==> src/rtl/axi_lite_master_if.sv <==
// AXI4-lite bus bundle between one initiator and one target.
// The master modport is the initiator side; slave is the target side.
interface axi_lite_master_if #(
   parameter int AXI_ADDR_WIDTH = 32,
   parameter int AXI_DATA_WIDTH = 32,
   parameter int AXI_STRB_WIDTH = AXI_DATA_WIDTH / 8
);
   logic                      AWVALID;
   logic                      AWREADY;
   logic [AXI_ADDR_WIDTH-1:0] AWADDR;
   logic [2:0]                AWPROT;
   logic                      WVALID;
   logic                      WREADY;
   logic [AXI_DATA_WIDTH-1:0] WDATA;
   logic [AXI_STRB_WIDTH-1:0] WSTRB;
   logic                      BVALID;
   logic                      BREADY;
   logic [1:0]                BRESP;
   logic                      ARVALID;
   logic                      ARREADY;
   logic [AXI_ADDR_WIDTH-1:0] ARADDR;
   logic [2:0]                ARPROT;
   logic                      RVALID;
   logic                      RREADY;
   logic [AXI_DATA_WIDTH-1:0] RDATA;
   logic [1:0]                RRESP;

   modport master (
      output AWVALID, AWADDR, AWPROT, WVALID, WDATA, WSTRB, BREADY,
             ARVALID, ARADDR, ARPROT, RREADY,
      input  AWREADY, WREADY, BVALID, BRESP, ARREADY, RVALID, RDATA, RRESP
   );

   modport slave (
      input  AWVALID, AWADDR, AWPROT, WVALID, WDATA, WSTRB, BREADY,
             ARVALID, ARADDR, ARPROT, RREADY,
      output AWREADY, WREADY, BVALID, BRESP, ARREADY, RVALID, RDATA, RRESP
   );
endinterface

==> src/rtl/axi_lite_master.sv <==
// Single-outstanding AXI4-lite initiator: turns a core request/response
// handshake into one AXI4-lite read or write and returns data/status.
module axi_lite_master #(
   parameter int         AXI_ADDR_WIDTH = 32,
   parameter int         AXI_DATA_WIDTH = 32,
   parameter int         AXI_STRB_WIDTH = AXI_DATA_WIDTH / 8,
   parameter logic [2:0] AXI_PROT       = 3'b000
) (
   input  logic                      ACLK,
   input  logic                      ARESET,
   input  logic                      ip_req,
   input  logic                      ip_wr1_rd0,
   input  logic [AXI_ADDR_WIDTH-1:0] ip_addr,
   input  logic [AXI_DATA_WIDTH-1:0] ip_write_data,
   input  logic [AXI_STRB_WIDTH-1:0] ip_byte_strobe,
   output logic                      ip_req_ready,
   output logic                      ip_rsp_valid,
   output logic [AXI_DATA_WIDTH-1:0] ip_read_data,
   output logic                      ip_rsp_err,
   axi_lite_master_if.master         m_axi
);
   typedef enum logic [2:0] {
      S_IDLE,
      S_WRITE,
      S_WRESP,
      S_READ,
      S_RDATA
   } state_t;

   state_t                    r_state,     w_state_next;
   logic                      r_awvalid,   w_awvalid_next;
   logic                      r_wvalid,    w_wvalid_next;
   logic                      r_bready,    w_bready_next;
   logic                      r_arvalid,   w_arvalid_next;
   logic                      r_rready,    w_rready_next;
   logic                      r_req_ready, w_req_ready_next;
   logic                      r_rsp_valid, w_rsp_valid_next;
   logic                      r_rsp_err,   w_rsp_err_next;
   logic [AXI_DATA_WIDTH-1:0] r_read_data, w_read_data_next;
   logic [AXI_ADDR_WIDTH-1:0] r_addr,      w_addr_next;
   logic [AXI_DATA_WIDTH-1:0] r_wdata,     w_wdata_next;
   logic [AXI_STRB_WIDTH-1:0] r_wstrb,     w_wstrb_next;

   // Only RESP[1] distinguishes error from success.
   logic w_unused_resp;
   assign w_unused_resp = &{1'b0, m_axi.BRESP[0], m_axi.RRESP[0]};

   always_ff @(posedge ACLK) begin
      if (ARESET) begin
         r_state     <= S_IDLE;
         r_awvalid   <= 1'b0;
         r_wvalid    <= 1'b0;
         r_bready    <= 1'b0;
         r_arvalid   <= 1'b0;
         r_rready    <= 1'b0;
         r_req_ready <= 1'b1;
         r_rsp_valid <= 1'b0;
         r_rsp_err   <= 1'b0;
         r_read_data <= '0;
         r_addr      <= '0;
         r_wdata     <= '0;
         r_wstrb     <= '0;
      end else begin
         r_state     <= w_state_next;
         r_awvalid   <= w_awvalid_next;
         r_wvalid    <= w_wvalid_next;
         r_bready    <= w_bready_next;
         r_arvalid   <= w_arvalid_next;
         r_rready    <= w_rready_next;
         r_req_ready <= w_req_ready_next;
         r_rsp_valid <= w_rsp_valid_next;
         r_rsp_err   <= w_rsp_err_next;
         r_read_data <= w_read_data_next;
         r_addr      <= w_addr_next;
         r_wdata     <= w_wdata_next;
         r_wstrb     <= w_wstrb_next;
      end
   end

   always_comb begin
      w_state_next     = r_state;
      w_awvalid_next   = r_awvalid;
      w_wvalid_next    = r_wvalid;
      w_bready_next    = r_bready;
      w_arvalid_next   = r_arvalid;
      w_rready_next    = r_rready;
      w_rsp_valid_next = 1'b0;
      w_rsp_err_next   = r_rsp_err;
      w_read_data_next = r_read_data;
      w_addr_next      = r_addr;
      w_wdata_next     = r_wdata;
      w_wstrb_next     = r_wstrb;

      case (r_state)
         S_IDLE: begin
            if (ip_req && r_req_ready) begin
               w_addr_next  = ip_addr;
               w_wdata_next = ip_write_data;
               w_wstrb_next = ip_byte_strobe;
               if (ip_wr1_rd0) begin
                  w_state_next   = S_WRITE;
                  w_awvalid_next = 1'b1;
                  w_wvalid_next  = 1'b1;
               end else begin
                  w_state_next   = S_READ;
                  w_arvalid_next = 1'b1;
               end
            end
         end
         S_WRITE: begin
            // AW and W retire independently; B is opened once both are gone.
            if (m_axi.AWREADY) w_awvalid_next = 1'b0;
            if (m_axi.WREADY)  w_wvalid_next  = 1'b0;
            if (!w_awvalid_next && !w_wvalid_next) begin
               w_state_next  = S_WRESP;
               w_bready_next = 1'b1;
            end
         end
         S_WRESP: begin
            if (m_axi.BVALID) begin
               w_bready_next    = 1'b0;
               w_rsp_err_next   = m_axi.BRESP[1];
               w_rsp_valid_next = 1'b1;
               w_state_next     = S_IDLE;
            end
         end
         S_READ: begin
            if (m_axi.ARREADY) begin
               w_arvalid_next = 1'b0;
               w_rready_next  = 1'b1;
               w_state_next   = S_RDATA;
            end
         end
         S_RDATA: begin
            if (m_axi.RVALID) begin
               w_rready_next    = 1'b0;
               w_read_data_next = m_axi.RDATA;
               w_rsp_err_next   = m_axi.RRESP[1];
               w_rsp_valid_next = 1'b1;
               w_state_next     = S_IDLE;
            end
         end
         default: w_state_next = S_IDLE;
      endcase

      // Ready stays low through the response pulse so acceptance resumes one cycle later.
      w_req_ready_next = (w_state_next == S_IDLE) && !w_rsp_valid_next;
   end

   assign ip_req_ready  = r_req_ready;
   assign ip_rsp_valid  = r_rsp_valid;
   assign ip_rsp_err    = r_rsp_err;
   assign ip_read_data  = r_read_data;

   assign m_axi.AWVALID = r_awvalid;
   assign m_axi.AWADDR  = r_addr;
   assign m_axi.AWPROT  = AXI_PROT;
   assign m_axi.WVALID  = r_wvalid;
   assign m_axi.WDATA   = r_wdata;
   assign m_axi.WSTRB   = r_wstrb;
   assign m_axi.BREADY  = r_bready;
   assign m_axi.ARVALID = r_arvalid;
   assign m_axi.ARADDR  = r_addr;
   assign m_axi.ARPROT  = AXI_PROT;
   assign m_axi.RREADY  = r_rready;
endmodule

==> src/flat_wrapper.sv <==
// flat-port wrapper written by rule: the top's interface ports become plain ports
module axi_lite_master_flat 
#(
   parameter int         AXI_ADDR_WIDTH = 32,
   parameter int         AXI_DATA_WIDTH = 32,
   parameter int         AXI_STRB_WIDTH = AXI_DATA_WIDTH / 8,
   parameter logic [2:0] AXI_PROT       = 3'b000
)
  (ACLK, ARESET, ip_req, ip_wr1_rd0, ip_addr, ip_write_data, ip_byte_strobe, ip_req_ready, ip_rsp_valid, ip_read_data, ip_rsp_err, m_axi_AWVALID, m_axi_AWADDR, m_axi_AWPROT, m_axi_WVALID, m_axi_WDATA, m_axi_WSTRB, m_axi_BREADY, m_axi_ARVALID, m_axi_ARADDR, m_axi_ARPROT, m_axi_RREADY, m_axi_AWREADY, m_axi_WREADY, m_axi_BVALID, m_axi_BRESP, m_axi_ARREADY, m_axi_RVALID, m_axi_RDATA, m_axi_RRESP);
  axi_lite_master_if #(.AXI_ADDR_WIDTH(AXI_ADDR_WIDTH), .AXI_DATA_WIDTH(AXI_DATA_WIDTH), .AXI_STRB_WIDTH(AXI_STRB_WIDTH)) m_axi_i ();
  input  logic ACLK;
  input  logic ARESET;
  input  logic ip_req;
  input  logic ip_wr1_rd0;
  input  logic [AXI_ADDR_WIDTH-1:0] ip_addr;
  input  logic [AXI_DATA_WIDTH-1:0] ip_write_data;
  input  logic [AXI_STRB_WIDTH-1:0] ip_byte_strobe;
  output logic ip_req_ready;
  output logic ip_rsp_valid;
  output logic [AXI_DATA_WIDTH-1:0] ip_read_data;
  output logic ip_rsp_err;
  output wire logic [$bits(m_axi_i.AWVALID)-1:0] m_axi_AWVALID;
  output wire logic [$bits(m_axi_i.AWADDR)-1:0] m_axi_AWADDR;
  output wire logic [$bits(m_axi_i.AWPROT)-1:0] m_axi_AWPROT;
  output wire logic [$bits(m_axi_i.WVALID)-1:0] m_axi_WVALID;
  output wire logic [$bits(m_axi_i.WDATA)-1:0] m_axi_WDATA;
  output wire logic [$bits(m_axi_i.WSTRB)-1:0] m_axi_WSTRB;
  output wire logic [$bits(m_axi_i.BREADY)-1:0] m_axi_BREADY;
  output wire logic [$bits(m_axi_i.ARVALID)-1:0] m_axi_ARVALID;
  output wire logic [$bits(m_axi_i.ARADDR)-1:0] m_axi_ARADDR;
  output wire logic [$bits(m_axi_i.ARPROT)-1:0] m_axi_ARPROT;
  output wire logic [$bits(m_axi_i.RREADY)-1:0] m_axi_RREADY;
  input wire logic [$bits(m_axi_i.AWREADY)-1:0] m_axi_AWREADY;
  input wire logic [$bits(m_axi_i.WREADY)-1:0] m_axi_WREADY;
  input wire logic [$bits(m_axi_i.BVALID)-1:0] m_axi_BVALID;
  input wire logic [$bits(m_axi_i.BRESP)-1:0] m_axi_BRESP;
  input wire logic [$bits(m_axi_i.ARREADY)-1:0] m_axi_ARREADY;
  input wire logic [$bits(m_axi_i.RVALID)-1:0] m_axi_RVALID;
  input wire logic [$bits(m_axi_i.RDATA)-1:0] m_axi_RDATA;
  input wire logic [$bits(m_axi_i.RRESP)-1:0] m_axi_RRESP;
  assign m_axi_AWVALID = m_axi_i.AWVALID;
  assign m_axi_AWADDR = m_axi_i.AWADDR;
  assign m_axi_AWPROT = m_axi_i.AWPROT;
  assign m_axi_WVALID = m_axi_i.WVALID;
  assign m_axi_WDATA = m_axi_i.WDATA;
  assign m_axi_WSTRB = m_axi_i.WSTRB;
  assign m_axi_BREADY = m_axi_i.BREADY;
  assign m_axi_ARVALID = m_axi_i.ARVALID;
  assign m_axi_ARADDR = m_axi_i.ARADDR;
  assign m_axi_ARPROT = m_axi_i.ARPROT;
  assign m_axi_RREADY = m_axi_i.RREADY;
  assign m_axi_i.AWREADY = m_axi_AWREADY;
  assign m_axi_i.WREADY = m_axi_WREADY;
  assign m_axi_i.BVALID = m_axi_BVALID;
  assign m_axi_i.BRESP = m_axi_BRESP;
  assign m_axi_i.ARREADY = m_axi_ARREADY;
  assign m_axi_i.RVALID = m_axi_RVALID;
  assign m_axi_i.RDATA = m_axi_RDATA;
  assign m_axi_i.RRESP = m_axi_RRESP;
  axi_lite_master #(.AXI_ADDR_WIDTH(AXI_ADDR_WIDTH), .AXI_DATA_WIDTH(AXI_DATA_WIDTH), .AXI_STRB_WIDTH(AXI_STRB_WIDTH), .AXI_PROT(AXI_PROT)) u_core (.ACLK(ACLK), .ARESET(ARESET), .ip_req(ip_req), .ip_wr1_rd0(ip_wr1_rd0), .ip_addr(ip_addr), .ip_write_data(ip_write_data), .ip_byte_strobe(ip_byte_strobe), .ip_req_ready(ip_req_ready), .ip_rsp_valid(ip_rsp_valid), .ip_read_data(ip_read_data), .ip_rsp_err(ip_rsp_err), .m_axi(m_axi_i));
endmodule
==> config.mk <==
export PLATFORM = asap7
export DESIGN_NAME = axi_lite_master_flat
export DESIGN_NICKNAME = d
export VERILOG_FILES = /design/src/rtl/axi_lite_master_if.sv /design/src/rtl/axi_lite_master.sv /design/src/flat_wrapper.sv
export SDC_FILE = /design/constraint.sdc
export NUM_CORES = 1
export LEC_CHECK = 0
export BUFFER_PORTS_ARGS = -buffer_cell BUFx2_ASAP7_75t_R
export CAP_MARGIN = 10
export CORE_ASPECT_RATIO = 2
export CORE_MARGIN = 1
export CORE_UTILIZATION = 52
export CORNER = TC
export CTS_CLUSTER_DIAMETER = 40
export DETAILED_ROUTE_END_ITERATION = 7
export PLACE_DENSITY = 0.89
export RECOVER_POWER = 50
export SLEW_MARGIN = 20
export SYNTH_ARGS = -nofsm -noshare
export SYNTH_HDL_FRONTEND = slang
export SYNTH_SLANG_ARGS = --single-unit
==> constraint.sdc <==
# times in ps, capacitances in fF
create_clock -name ACLK -period 770 [get_ports ACLK]
set_clock_uncertainty 5 [all_clocks]
set_input_delay 77 -clock ACLK [delete_from_list [all_inputs] [get_ports ACLK]]
set_output_delay 77 -clock ACLK [all_outputs]
set_load 1 [all_outputs]
==> run_results.csv, run 1 <==
group,metric,value,unit
clocking,clkTransAtPathRegs,34,ps
clocking,clock-sinks,111,
grt,grt_pass1_wl,2.422,mm
logic_synthesis,synth_top_area_frac,0.4726,
clocking,clock_latency,68,ps
critical_path,cp_max_fo,78,
critical_path,critical_path.cell_chain,"NAND2x2 > OR4x1 > BUFx3 > OA221x2 > OA211x2",
critical_path,r2r-start,"u_core.r_state[0]$_SDFF_PP0_",
critical_path,path_delay_family,"compound AO/OA/AOI/OAI gates",
routing,final_antenna_net_count,0,
clocking,root_buffer,"BUFx4",
timing,fin_crit_sh,0.4736,
timing,maxSlewHeadroom,0.2534,
job,drv_cap,0,
floorplan,rows,59,
logic_synthesis,seq_area_frac_synth,0.4726,
floorplan,die_area,184.4,sq um
critical_path,critPathBufInv,1,
critical_path,cp_data_arrival_time,425,ps
floorplan,design.core.area,128.2,sq um
critical_path,startpoint_type,"register",
logic_synthesis,yosysTopAreaCell,"DFFHQNx1",
logic_synthesis,synth_area,68.48,sq um
timing,rsz0062_at_grt,"false",
run_status,status,"complete, no violations",
critical_path,cp.required,831,ps
critical_path,critPathCaptureType,"register",
timing,finalSetupViolations,0,
routing,first_pass_iters,4,
power_and_ir_drop,irDropWorstVdd,0.001636,V
critical_path,crit_slowest_cell,"DFFHQNx1",
hold_path,hp-start,"m_axi_BRESP[1]",
place,gp_congestion,0.5529,
final_layout,antennaDiodeCount,0,
power_and_ir_drop,p_leak,79.97,nW
logic_synthesis,syn_inst,540,
timing,hold_viol_final,0,
routing,wl_per_cell,1.848,um
place,dp.cells,844,
final_layout,layout-area-overhead-vs-synth,27.64,%
clocking,cts_buffers,9,
final_layout,fin_cells,860,
routing,drc,0,
grt,globalRouteOverflowTotal,0,
final_layout,drive_above_1_share,0.5606,
logic_synthesis,synth.area.top_cells,"DFFHQNx1, OA211x2, NAND2x1, INVx1, BUFx2",
logic_synthesis,synth_cell_types,27,
hold_path,hold_path_depth,3,
place,io_buffers,250,
hold_path,hold_end,"u_core.ip_rsp_err$_SDFFE_PP0P_",
timing,slew_viol_final,0,
routing,num_vias,5185,
critical_path,critPathKind,"register to register",
critical_path,reg2reg_slack,405,ps
clocking,hold_buffers,0,
logic_synthesis,synthFlopType,"DFFHQNx1",
hold_path,hp-class,"input port to register",
critical_path,r2r_cells,5,
clocking,cts.path.max_buffers,2,
floorplan,die-height,18.23,um
critical_path,reg2reg_to,"u_core.ip_req_ready$_SDFF_PP1_",
final_layout,nNetsFinal,850,
logic_synthesis,synth_warnings,1,
grt,grt_usage,0.1025,
floorplan,ios,259,
clocking,cts_resized,0,
logic_synthesis,postSynthAreaPerCell,0.1268,sq um
routing,drtIter0Drc,103,
place,dp_hpwl,1.278,mm
grt,grt_max_degree,79,
critical_path,slowest_delay,93,ps
clocking,tritoncts,"built",
timing,tightest_slew,238.9,ps
floorplan,start_util,0.5343,
power_and_ir_drop,power.density,5441,nW/um^2
routing,via_per_inst,6.029,
timing,max_freq,2.742,GHz
logic_synthesis,synthArstFlopShare,0,
timing,finalSetupTns,0,ps
clocking,htreeDepth,3,
grt,grt_pass1_vias,5260,
logic_synthesis,ys_ff_latch,111,
floorplan,die_x,10.11,um
timing,min_period,364.7,ps
routing,routed_wl,1.589,mm
clocking,postCtsSetupRepairBufs,0,
==> placed cells by master (no fill, tap or decap), types with 2 or more instances in the layout <==
cell,synthesis,final
TIELOx1,1,6
AND2x2,2,2
INVx5,0,2
BUFx4,0,9
OA211x2,101,101
AOI21x1,2,2
DFFHQNx1,111,111
OR3x1,5,5
NOR2x1,6,6
BUFx3,3,2
OR4x1,3,3
BUFx2,63,252
BUFx16f,0,2
AOI211x1,4,4
OR2x2,35,35
INVx1,115,114
NAND2x1,70,70
AO31x2,2,2
OA21x2,2,2
==> cells by family after synthesis <==
| kind of cell | share of synthesized area |
|---|---|
| DFF | 0.4726 |
| and+or+nand+nor | 0.1588 |
| other | 0.0006387 |
| AOI/OAI and AO/OA | 0.2091 |
| buffers and inverters | 0.1588 |
==> stage by stage <==
stage	hold slack (ps)	util	power, mW	worst slack (ps)	instance area, sq um
2_1_floorplan	51.42	-	0.3520	509.3	68.70
3_3_place_gp	53.73	0.6609	0.3899	403.4	84.71
3_5_place_dp	54.40	0.6659	0.3945	397.1	85.35
4_1_cts	25.28	0.6819	0.4769	396.7	87.41
5_1_grt	23.20	0.6819	0.4909	391.4	87.41
6_report	26.00	0.6819	0.4756	405.3	87.41
==> layout make-up <==
type / instances / area [sq um]
clock buffers: 12 / 1.181
clock inverters: 4 / 0.8748
fillers: 654 / 40.77
inverters: 115 / 5.045
multi-input cells: 240 / 25.19
flip-flops and latches: 111 / 32.37
well taps: 118 / 3.441
tie cells: 6 / 0.2624
repair buffers: 254 / 19.04
==> report_power, final <==
group	total (mW)	switching, mW	internal (mW)
sequential	0.233	0.0192	0.214
combinational	0.154	0.0717	0.0823
clock	0.0887	0.0586	0.0301
==> flip-flops by register name, indices dropped and copies added (netlist names) <==
register / count
u_core.ip_rsp_valid: 1
u_core.ip_read_data: 32
u_core.ip_req_ready: 1
u_core.m_axi.BREADY: 1
u_core.m_axi.AWVALID: 1
u_core.m_axi.ARADDR: 32
u_core.m_axi.RREADY: 1
u_core.r_state: 3
u_core.m_axi.WVALID: 1
u_core.m_axi.ARVALID: 1
u_core.ip_rsp_err: 1
u_core.m_axi.WDATA: 32
u_core.m_axi.WSTRB: 4
==> worst max path at each step <==
stage	startpoint	end	slack, ps	cells after the start
after CTS	u_core.r_state[0]$_SDFF_PP0_	u_core.ip_req_ready$_SDFF_PP1_	397	5
after global routing	u_core.r_state[0]$_SDFF_PP0_	u_core.ip_req_ready$_SDFF_PP1_	391	5
after floorplan	u_core.r_state[1]$_SDFF_PP0_	u_core.m_axi.WDATA[12]$_SDFFE_PP0P_	509	7
final	u_core.r_state[0]$_SDFF_PP0_	u_core.ip_req_ready$_SDFF_PP1_	405	5
after global placement	u_core.r_state[0]$_SDFF_PP0_	u_core.ip_req_ready$_SDFF_PP1_	403	5
after detailed placement	u_core.r_state[0]$_SDFF_PP0_	u_core.ip_req_ready$_SDFF_PP1_	397	5
==> cells in the mapped netlist (2+ instances only) <==
library cell    n
NAND2x1        70
DFFHQNx1      111
NOR2x1          6
OA211x2       101
AOI21x1         2
BUFx2          63
AO31x2          2
BUFx4f          5
BUFx3           3
AOI211x1        4
OA21x2          2
AND2x2          2
INVx1         115
OR2x2          35
OR3x1           5
OR4x1           3
==> per-layer routing <==
| metal | GRT usage | part of all wire | vias to the layer above | wire length, um |
|---|---|---|---|---|
| M1 | - | - | 2065 | - |
| M2 | 0.1771 | 0.30 | 2578 | 473 |
| M3 | 0.2122 | 0.48 | 374 | 757 |
| M4 | 0.04650 | 0.11 | 168 | 174 |
| M5 | 0.06781 | 0.12 | 0 | 184 |
| M6 | 0 | 0 | 0 | 0 |
| M7 | 0 | 0 | - | 0 |
==> worst reg2reg max path: cells and delay by family, from the launching register on <==
family / cells / stage delay, ps
AO/OA/AOI/OAI: 2 / 120
buffers and inverters: 1 / 81
AND/OR/NAND/NOR: 2 / 67
flip-flops: 1 / 93
(Power assumes the default switching activity.)
==> run 2, diff against run 1 <==
--- a/config.mk
+++ b/config.mk
@@ -9,11 +9,11 @@
 export CAP_MARGIN = 10
 export CORE_ASPECT_RATIO = 2
 export CORE_MARGIN = 1
-export CORE_UTILIZATION = 52
+export CORE_UTILIZATION = 43
 export CORNER = TC
 export CTS_CLUSTER_DIAMETER = 40
 export DETAILED_ROUTE_END_ITERATION = 7
-export PLACE_DENSITY = 0.89
+export PLACE_DENSITY = 0.79
 export RECOVER_POWER = 50
 export SLEW_MARGIN = 20
 export SYNTH_ARGS = -nofsm -noshare
==> constraint.sdc (replaced) <==
# times in ps, capacitances in fF
create_clock -name ACLK -period 310 [get_ports ACLK]
set_clock_uncertainty 5 [all_clocks]
set_input_delay 31 -clock ACLK [delete_from_list [all_inputs] [get_ports ACLK]]
set_output_delay 31 -clock ACLK [all_outputs]
set_load 1 [all_outputs]
==> run 2 against run 1 <==
Effect of this change: non-clock buffer count rose by 123; die area rose by 18%; setup slack got worse by 380 ps; register-to-register slack got worse by 380 ps; fmax rose by 26%; clock power rose to 2.9 times the previous value; sequential cell count did not move; cell count rose by 16%; global-route usage fell by 0.88 points; largest cell class unchanged.
==> run_results.csv, run 2 (same netlist as run 1, synthesis figures left out) <==
group,metric,value,unit
run_status,status,"complete, no violations",
grt,grt_max_degree,102,
timing,rsz0062_at_grt,"false",
clocking,hold_buffers,79,
clocking,clock-sinks,111,
critical_path,critical_path.cell_chain,"INVx1 > OR4x1 > BUFx24 > OR2x2 > AOI21x1 > BUFx2",
critical_path,crit_slowest_cell,"DFFHQNx1",
timing,fin_crit_sh,0.9335,
routing,wl_per_cell,1.772,um
timing,max_freq,3.455,GHz
final_layout,final_cell_area,97.13,sq um
floorplan,die_area,216.8,sq um
place,dp.cells,864,
power_and_ir_drop,internal-power,0.8906,mW
floorplan,die-height,19.85,um
critical_path,startpoint_type,"register",
final_layout,mostFrequentLayoutCell,"BUFx2",
power_and_ir_drop,p_leak,90.85,nW
power_and_ir_drop,power_switching,0.3727,mW
clocking,clock_latency,66,ps
floorplan,start_util,0.4406,
critical_path,cp_max_fo,58,
clocking,cts_resized,0,
final_layout,multiInputGateArea,25.19,sq um
timing,tightest_slew,118.6,ps
power_and_ir_drop,power.density,13010,nW/um^2
final_layout,mostFrequentLayoutCells,"BUFx2, INVx1, DFFHQNx1",
routing,drc,0,
clocking,root_buffer,"BUFx4",
routing,first_pass_iters,4,
final_layout,fillerInstances,710,
place,gp_congestion,0.5624,
timing,hold_viol_final,0,
floorplan,rows,65,
routing,routed_wl,1.763,mm
timing,holdWs,4.358,ps
timing,maxSlewHeadroom,0.6293,
final_layout,postLayoutCoreUtil,0.6250,
power_and_ir_drop,swShare,0.2950,
timing,finalSetupViolations,0,
power_and_ir_drop,irDropWorstVdd,0.004106,V
critical_path,cp_data_arrival_time,340,ps
power_and_ir_drop,pwr-share-comb,0.337,
final_layout,fin_cells,995,
timing,min_period,289.4,ps
clocking,postCtsSetupRepairBufs,0,
grt,grt_usage,0.09363,
place,postPlaceCellArea,86.63,sq um
final_layout,antennaDiodeCount,0,
timing,slew_viol_final,0,
routing,drtIter0Drc,135,
critical_path,critPathKind,"register to register",
critical_path,critPathCaptureType,"register",
final_layout,drive_above_1_share,0.6231,
final_layout,layout-area-overhead-vs-synth,41.84,%
floorplan,design.core.area,155.4,sq um
timing,finalSetupTns,0,ps
grt,grt_pass1_wl,2.641,mm
power_and_ir_drop,clkPwrFrac,0.207,
grt,globalRouteOverflowTotal,0,
place,io_buffers,250,
floorplan,ios,259,
clocking,htreeDepth,3,
place,dp_hpwl,1.275,mm
final_layout,ff_latch_area,32.37,sq um
routing,via_per_inst,5.781,
hold_path,hp-class,"input port to register",
routing,final_antenna_net_count,0,
clocking,cts_buffers,9,
critical_path,cp.required,361,ps
grt,grt_pass1_vias,5841,
clocking,tritoncts,"built",
clocking,cts.path.max_buffers,2,
critical_path,slowest_delay,71,ps
final_layout,nNetsFinal,973,
power_and_ir_drop,finalPower,1.263,mW
timing,fin_ws,20.60,ps
clocking,clkTransAtPathRegs,31,ps
power_and_ir_drop,p_seq_frac,0.457,
routing,num_vias,5752,
job,drv_cap,0,
place,pre_cts_ws,28.12,ps
floorplan,die_x,10.92,um
-- run 2: final timing paths --
kind	startpoint	to	slack, ps	cells past startpoint
worst min-delay path	ip_addr[31]	u_core.m_axi.ARADDR[31]$_SDFFE_PP0P_	4	3
worst max register to register	u_core.r_state[2]$_SDFF_PP0_	u_core.m_axi.WVALID$_SDFFE_PP0P_	21	6
worst max-delay path	u_core.r_state[2]$_SDFF_PP0_	u_core.m_axi.WVALID$_SDFFE_PP0P_	21	6
worst min register to register	u_core.m_axi.BREADY$_SDFFE_PP0P_	u_core.m_axi.BREADY$_SDFFE_PP0P_	54	1
-- run 2: cell type report --
type | instances | area share
Clock buffer | 16 | 0.02207
Inverter | 115 | 0.05194
Multi-Input combinational cell | 240 | 0.2594
Sequential cell | 111 | 0.3332
Tap cell | 130 | 0.03903
Tie cell | 6 | 0.002702
Timing Repair Buffer | 377 | 0.2917
-- run 2: power by group through the flow --
stage | combinational (mW) | sequential (mW) | clock [mW]
after CTS | 0.416 | 0.577 | 0.264
after global routing | 0.448 | 0.581 | 0.276
after global placement | 0.390 | 0.594 | 0
after detailed placement | 0.396 | 0.595 | 0
final | 0.426 | 0.577 | 0.261
after floorplan | 0.283 | 0.591 | 0
-- run 2: per-layer routing --
layer,routed length [um],share of wire,global-route usage
M7,0,0,0
M6,0,0,0
M5,145,0.082,0.05043
M4,176,0.10,0.03950
M3,892,0.51,0.2005
M2,548,0.31,0.1665
-- run 2: worst max-delay path: cells and delay by family (launching register included) --
| family | cells | cell delay (ps) |
|---|---|---|
| buffers and inverters | 3 | 94 |
| AND/OR/NAND/NOR | 2 | 89 |
| flip-flops | 1 | 71 |
| AO/OA/AOI/OAI | 1 | 13 |
==> run 3, diff against run 2 <==
==> constraint.sdc (replaced) <==
# times in ps, capacitances in fF
create_clock -name ACLK -period 236 [get_ports ACLK]
set_clock_uncertainty 5 [all_clocks]
set_input_delay 23.6 -clock ACLK [delete_from_list [all_inputs] [get_ports ACLK]]
set_output_delay 23.6 -clock ACLK [all_outputs]
set_load 1 [all_outputs]
==> run 3 against run 2 <==
Effect of this change: the flow now finishes with violations (negative setup slack); register-to-register slack worse by 33 ps; total power is 33% higher; die area stayed put; fmax is 17% higher; global-route usage is 1.3 points higher; cell count is 8.3% higher; via count is 8.6% higher; sequential power is 32% higher; critical path depth stayed put; critical endpoint is now u_core.ip_read_data[9]$_SDFFE_PP0P_; largest cell class is now non-clock buffers.
==> run_results.csv, run 3 (same netlist as run 1, synthesis figures left out) <==
group,metric,value,unit
run_status,status,"finished with violations",
run_status,violations,"negative setup slack",
routing,m3WireLength,1.072,mm
routing,final_antenna_net_count,0,
grt,grt_usage,0.1070,
clocking,clock-sinks,111,
critical_path,critPathKind,"register to register",
timing,max_freq,4.027,GHz
critical_path,cp.required,294,ps
routing,via_per_inst,5.793,
timing,maxSlewHeadroom,0.7247,
timing,slew_viol_final,0,
timing,min_period,248.3,ps
timing,rsz0062_at_grt,"true",
final_layout,antennaDiodeCount,0,
routing,first_pass_iters,3,
floorplan,rows,65,
place,pre_cts_ws,-12.80,ps
final_layout,layout-area-overhead-vs-synth,52.78,%
final_layout,fin_cells,1078,
critical_path,critPathCaptureType,"register",
timing,tightest_slew,88.08,ps
timing,fin_ws,-12.35,ps
critical_path,critical_path.cell_chain,"NAND2x2 > BUFx3 > OR3x2 > BUFx12f > OR2x2 > OA211x2",
timing,holdWs,4.897,ps
routing,top_layer_used,"M5",
routing,wl_per_cell,1.871,um
critical_path,cp_max_fo,17,
critical_path,critPathLaunch,"u_core.r_state[0]$_SDFF_PP0_",
power_and_ir_drop,p_leak,101.1,nW
hold_path,hp-class,"input port to register",
critical_path,r2r-start,"u_core.r_state[0]$_SDFF_PP0_",
place,io_buffers,250,
final_layout,drive_above_1_share,0.6603,
clocking,cts.path.max_buffers,2,
routing,routed_wl,2.017,mm
hold_path,hp-start,"m_axi_RDATA[5]",
critical_path,startpoint_type,"register",
job,drv_cap,0,
final_layout,mostFrequentLayoutCells,"BUFx2, INVx1, DFFHQNx1",
timing,fin_crit_sh,1.052,
grt,grt_pass1_wl,2.985,mm
grt,grt_pass1_vias,6367,
clocking,tritoncts,"built",
place,dp_hpwl,1.357,mm
grt,globalRouteOverflowTotal,0,
routing,drtIter0Drc,123,
final_layout,multiInputGateArea,25.33,sq um
routing,num_vias,6245,
timing,finalSetupViolations,101,
clocking,htreeDepth,3,
clocking,clkTransAtPathRegs,31,ps
critical_path,crit_slowest_cell,"DFFHQNx1",
final_layout,postLayoutCoreUtil,0.6732,
power_and_ir_drop,irDropWorstVdd,0.004894,V
floorplan,die_x,10.92,um
routing,wl_m4,173,um
floorplan,die-height,19.85,um
place,dp.cells,873,
final_layout,nNetsFinal,1056,
final_layout,fillerInstances,668,
timing,finalSetupTns,-625.9,ps
routing,drc,0,
routing,m2_length,617,um
grt,grt_max_degree,35,
clocking,root_buffer,"BUFx4",
critical_path,cp_data_arrival_time,306,ps
floorplan,die_area,216.8,sq um
power_and_ir_drop,power.density,16070,nW/um^2
clocking,cts_buffers,9,
critical_path,slowest_delay,67,ps
clocking,clock_latency,67,ps
final_layout,ff_latch_area,32.38,sq um
final_layout,mostFrequentLayoutCell,"BUFx2",
timing,hold_viol_final,0,
floorplan,ios,259,
floorplan,start_util,0.4406,
floorplan,design.core.area,155.4,sq um
place,gp_congestion,0.5705,
## run 3: cell count changes in the layout (fill, tap and decap cells not counted), moves of 4 or more
cell	delta
BUFx2	+62
BUFx12f	+9
BUFx3	+6
BUFx6f	+5
BUFx4	+4
## run 3: path summary, 6_finish.rpt
| path | end | cells past startpoint | slack [ps] |
|---|---|---|---|
| worst max-delay path | u_core.ip_read_data[9]$_SDFFE_PP0P_ | 6 | -12 |
| worst min-delay path | u_core.ip_read_data[5]$_SDFFE_PP0P_ | 3 | 5 |
| worst max register to register | u_core.ip_read_data[9]$_SDFFE_PP0P_ | 6 | -12 |
| worst min register to register | u_core.ip_rsp_err$_SDFFE_PP0P_ | 1 | 54 |
## run 3: final cells by class
cell class,count,area share
Tap cell,130,0.03623
Clock inverter,1,0.0006968
Timing Repair Buffer,460,0.3469
Multi-Input combinational cell,240,0.2421
Tie cell,6,0.002508
Inverter,115,0.04836
Sequential cell,111,0.3095
Clock buffer,15,0.01380
## run 3: stage by stage
| stage | power, mW | cell area (sq um) |
|---|---|---|
| 3_5_place_dp | 1.307 | 87.39 |
| 2_1_floorplan | 1.167 | 69.31 |
| 5_1_grt | 1.732 | 104.6 |
| 4_1_cts | 1.658 | 101.9 |
| 3_3_place_gp | 1.297 | 87.39 |
| 6_report | 1.681 | 104.6 |
## run 3: metal layers
layer  track usage  vias to the layer above
M7               0                        -
M6               0                        0
M5         0.05572                        0
M4         0.03527                      148
M3          0.2436                      435
M2          0.1837                     3185
M1               -                     2477
## run 3: critical path: cells and delay by family, from the launching register on
kind / cells / cell delay, ps
compound gates: 1 / 34
flops: 1 / 67
simple gates: 3 / 86
buf+inv: 2 / 47
## run 3: repair_timing
item	CTS	global route
hold buffers	154	23
gates cloned	6	5
endpoints found under the setup margin	69	103
endpoints found under the hold margin	78	23
resized for setup	20	16
pin swaps	3	10
setup buffers	1	0
## run 3: power by group
part / leakage, nW / switching, mW / internal, mW / total [mW]
clock: 1.70 / 0.174 / 0.103 / 0.276
combinational: 74.6 / 0.280 / 0.365 / 0.645
sequential: 24.8 / 0.0618 / 0.698 / 0.760
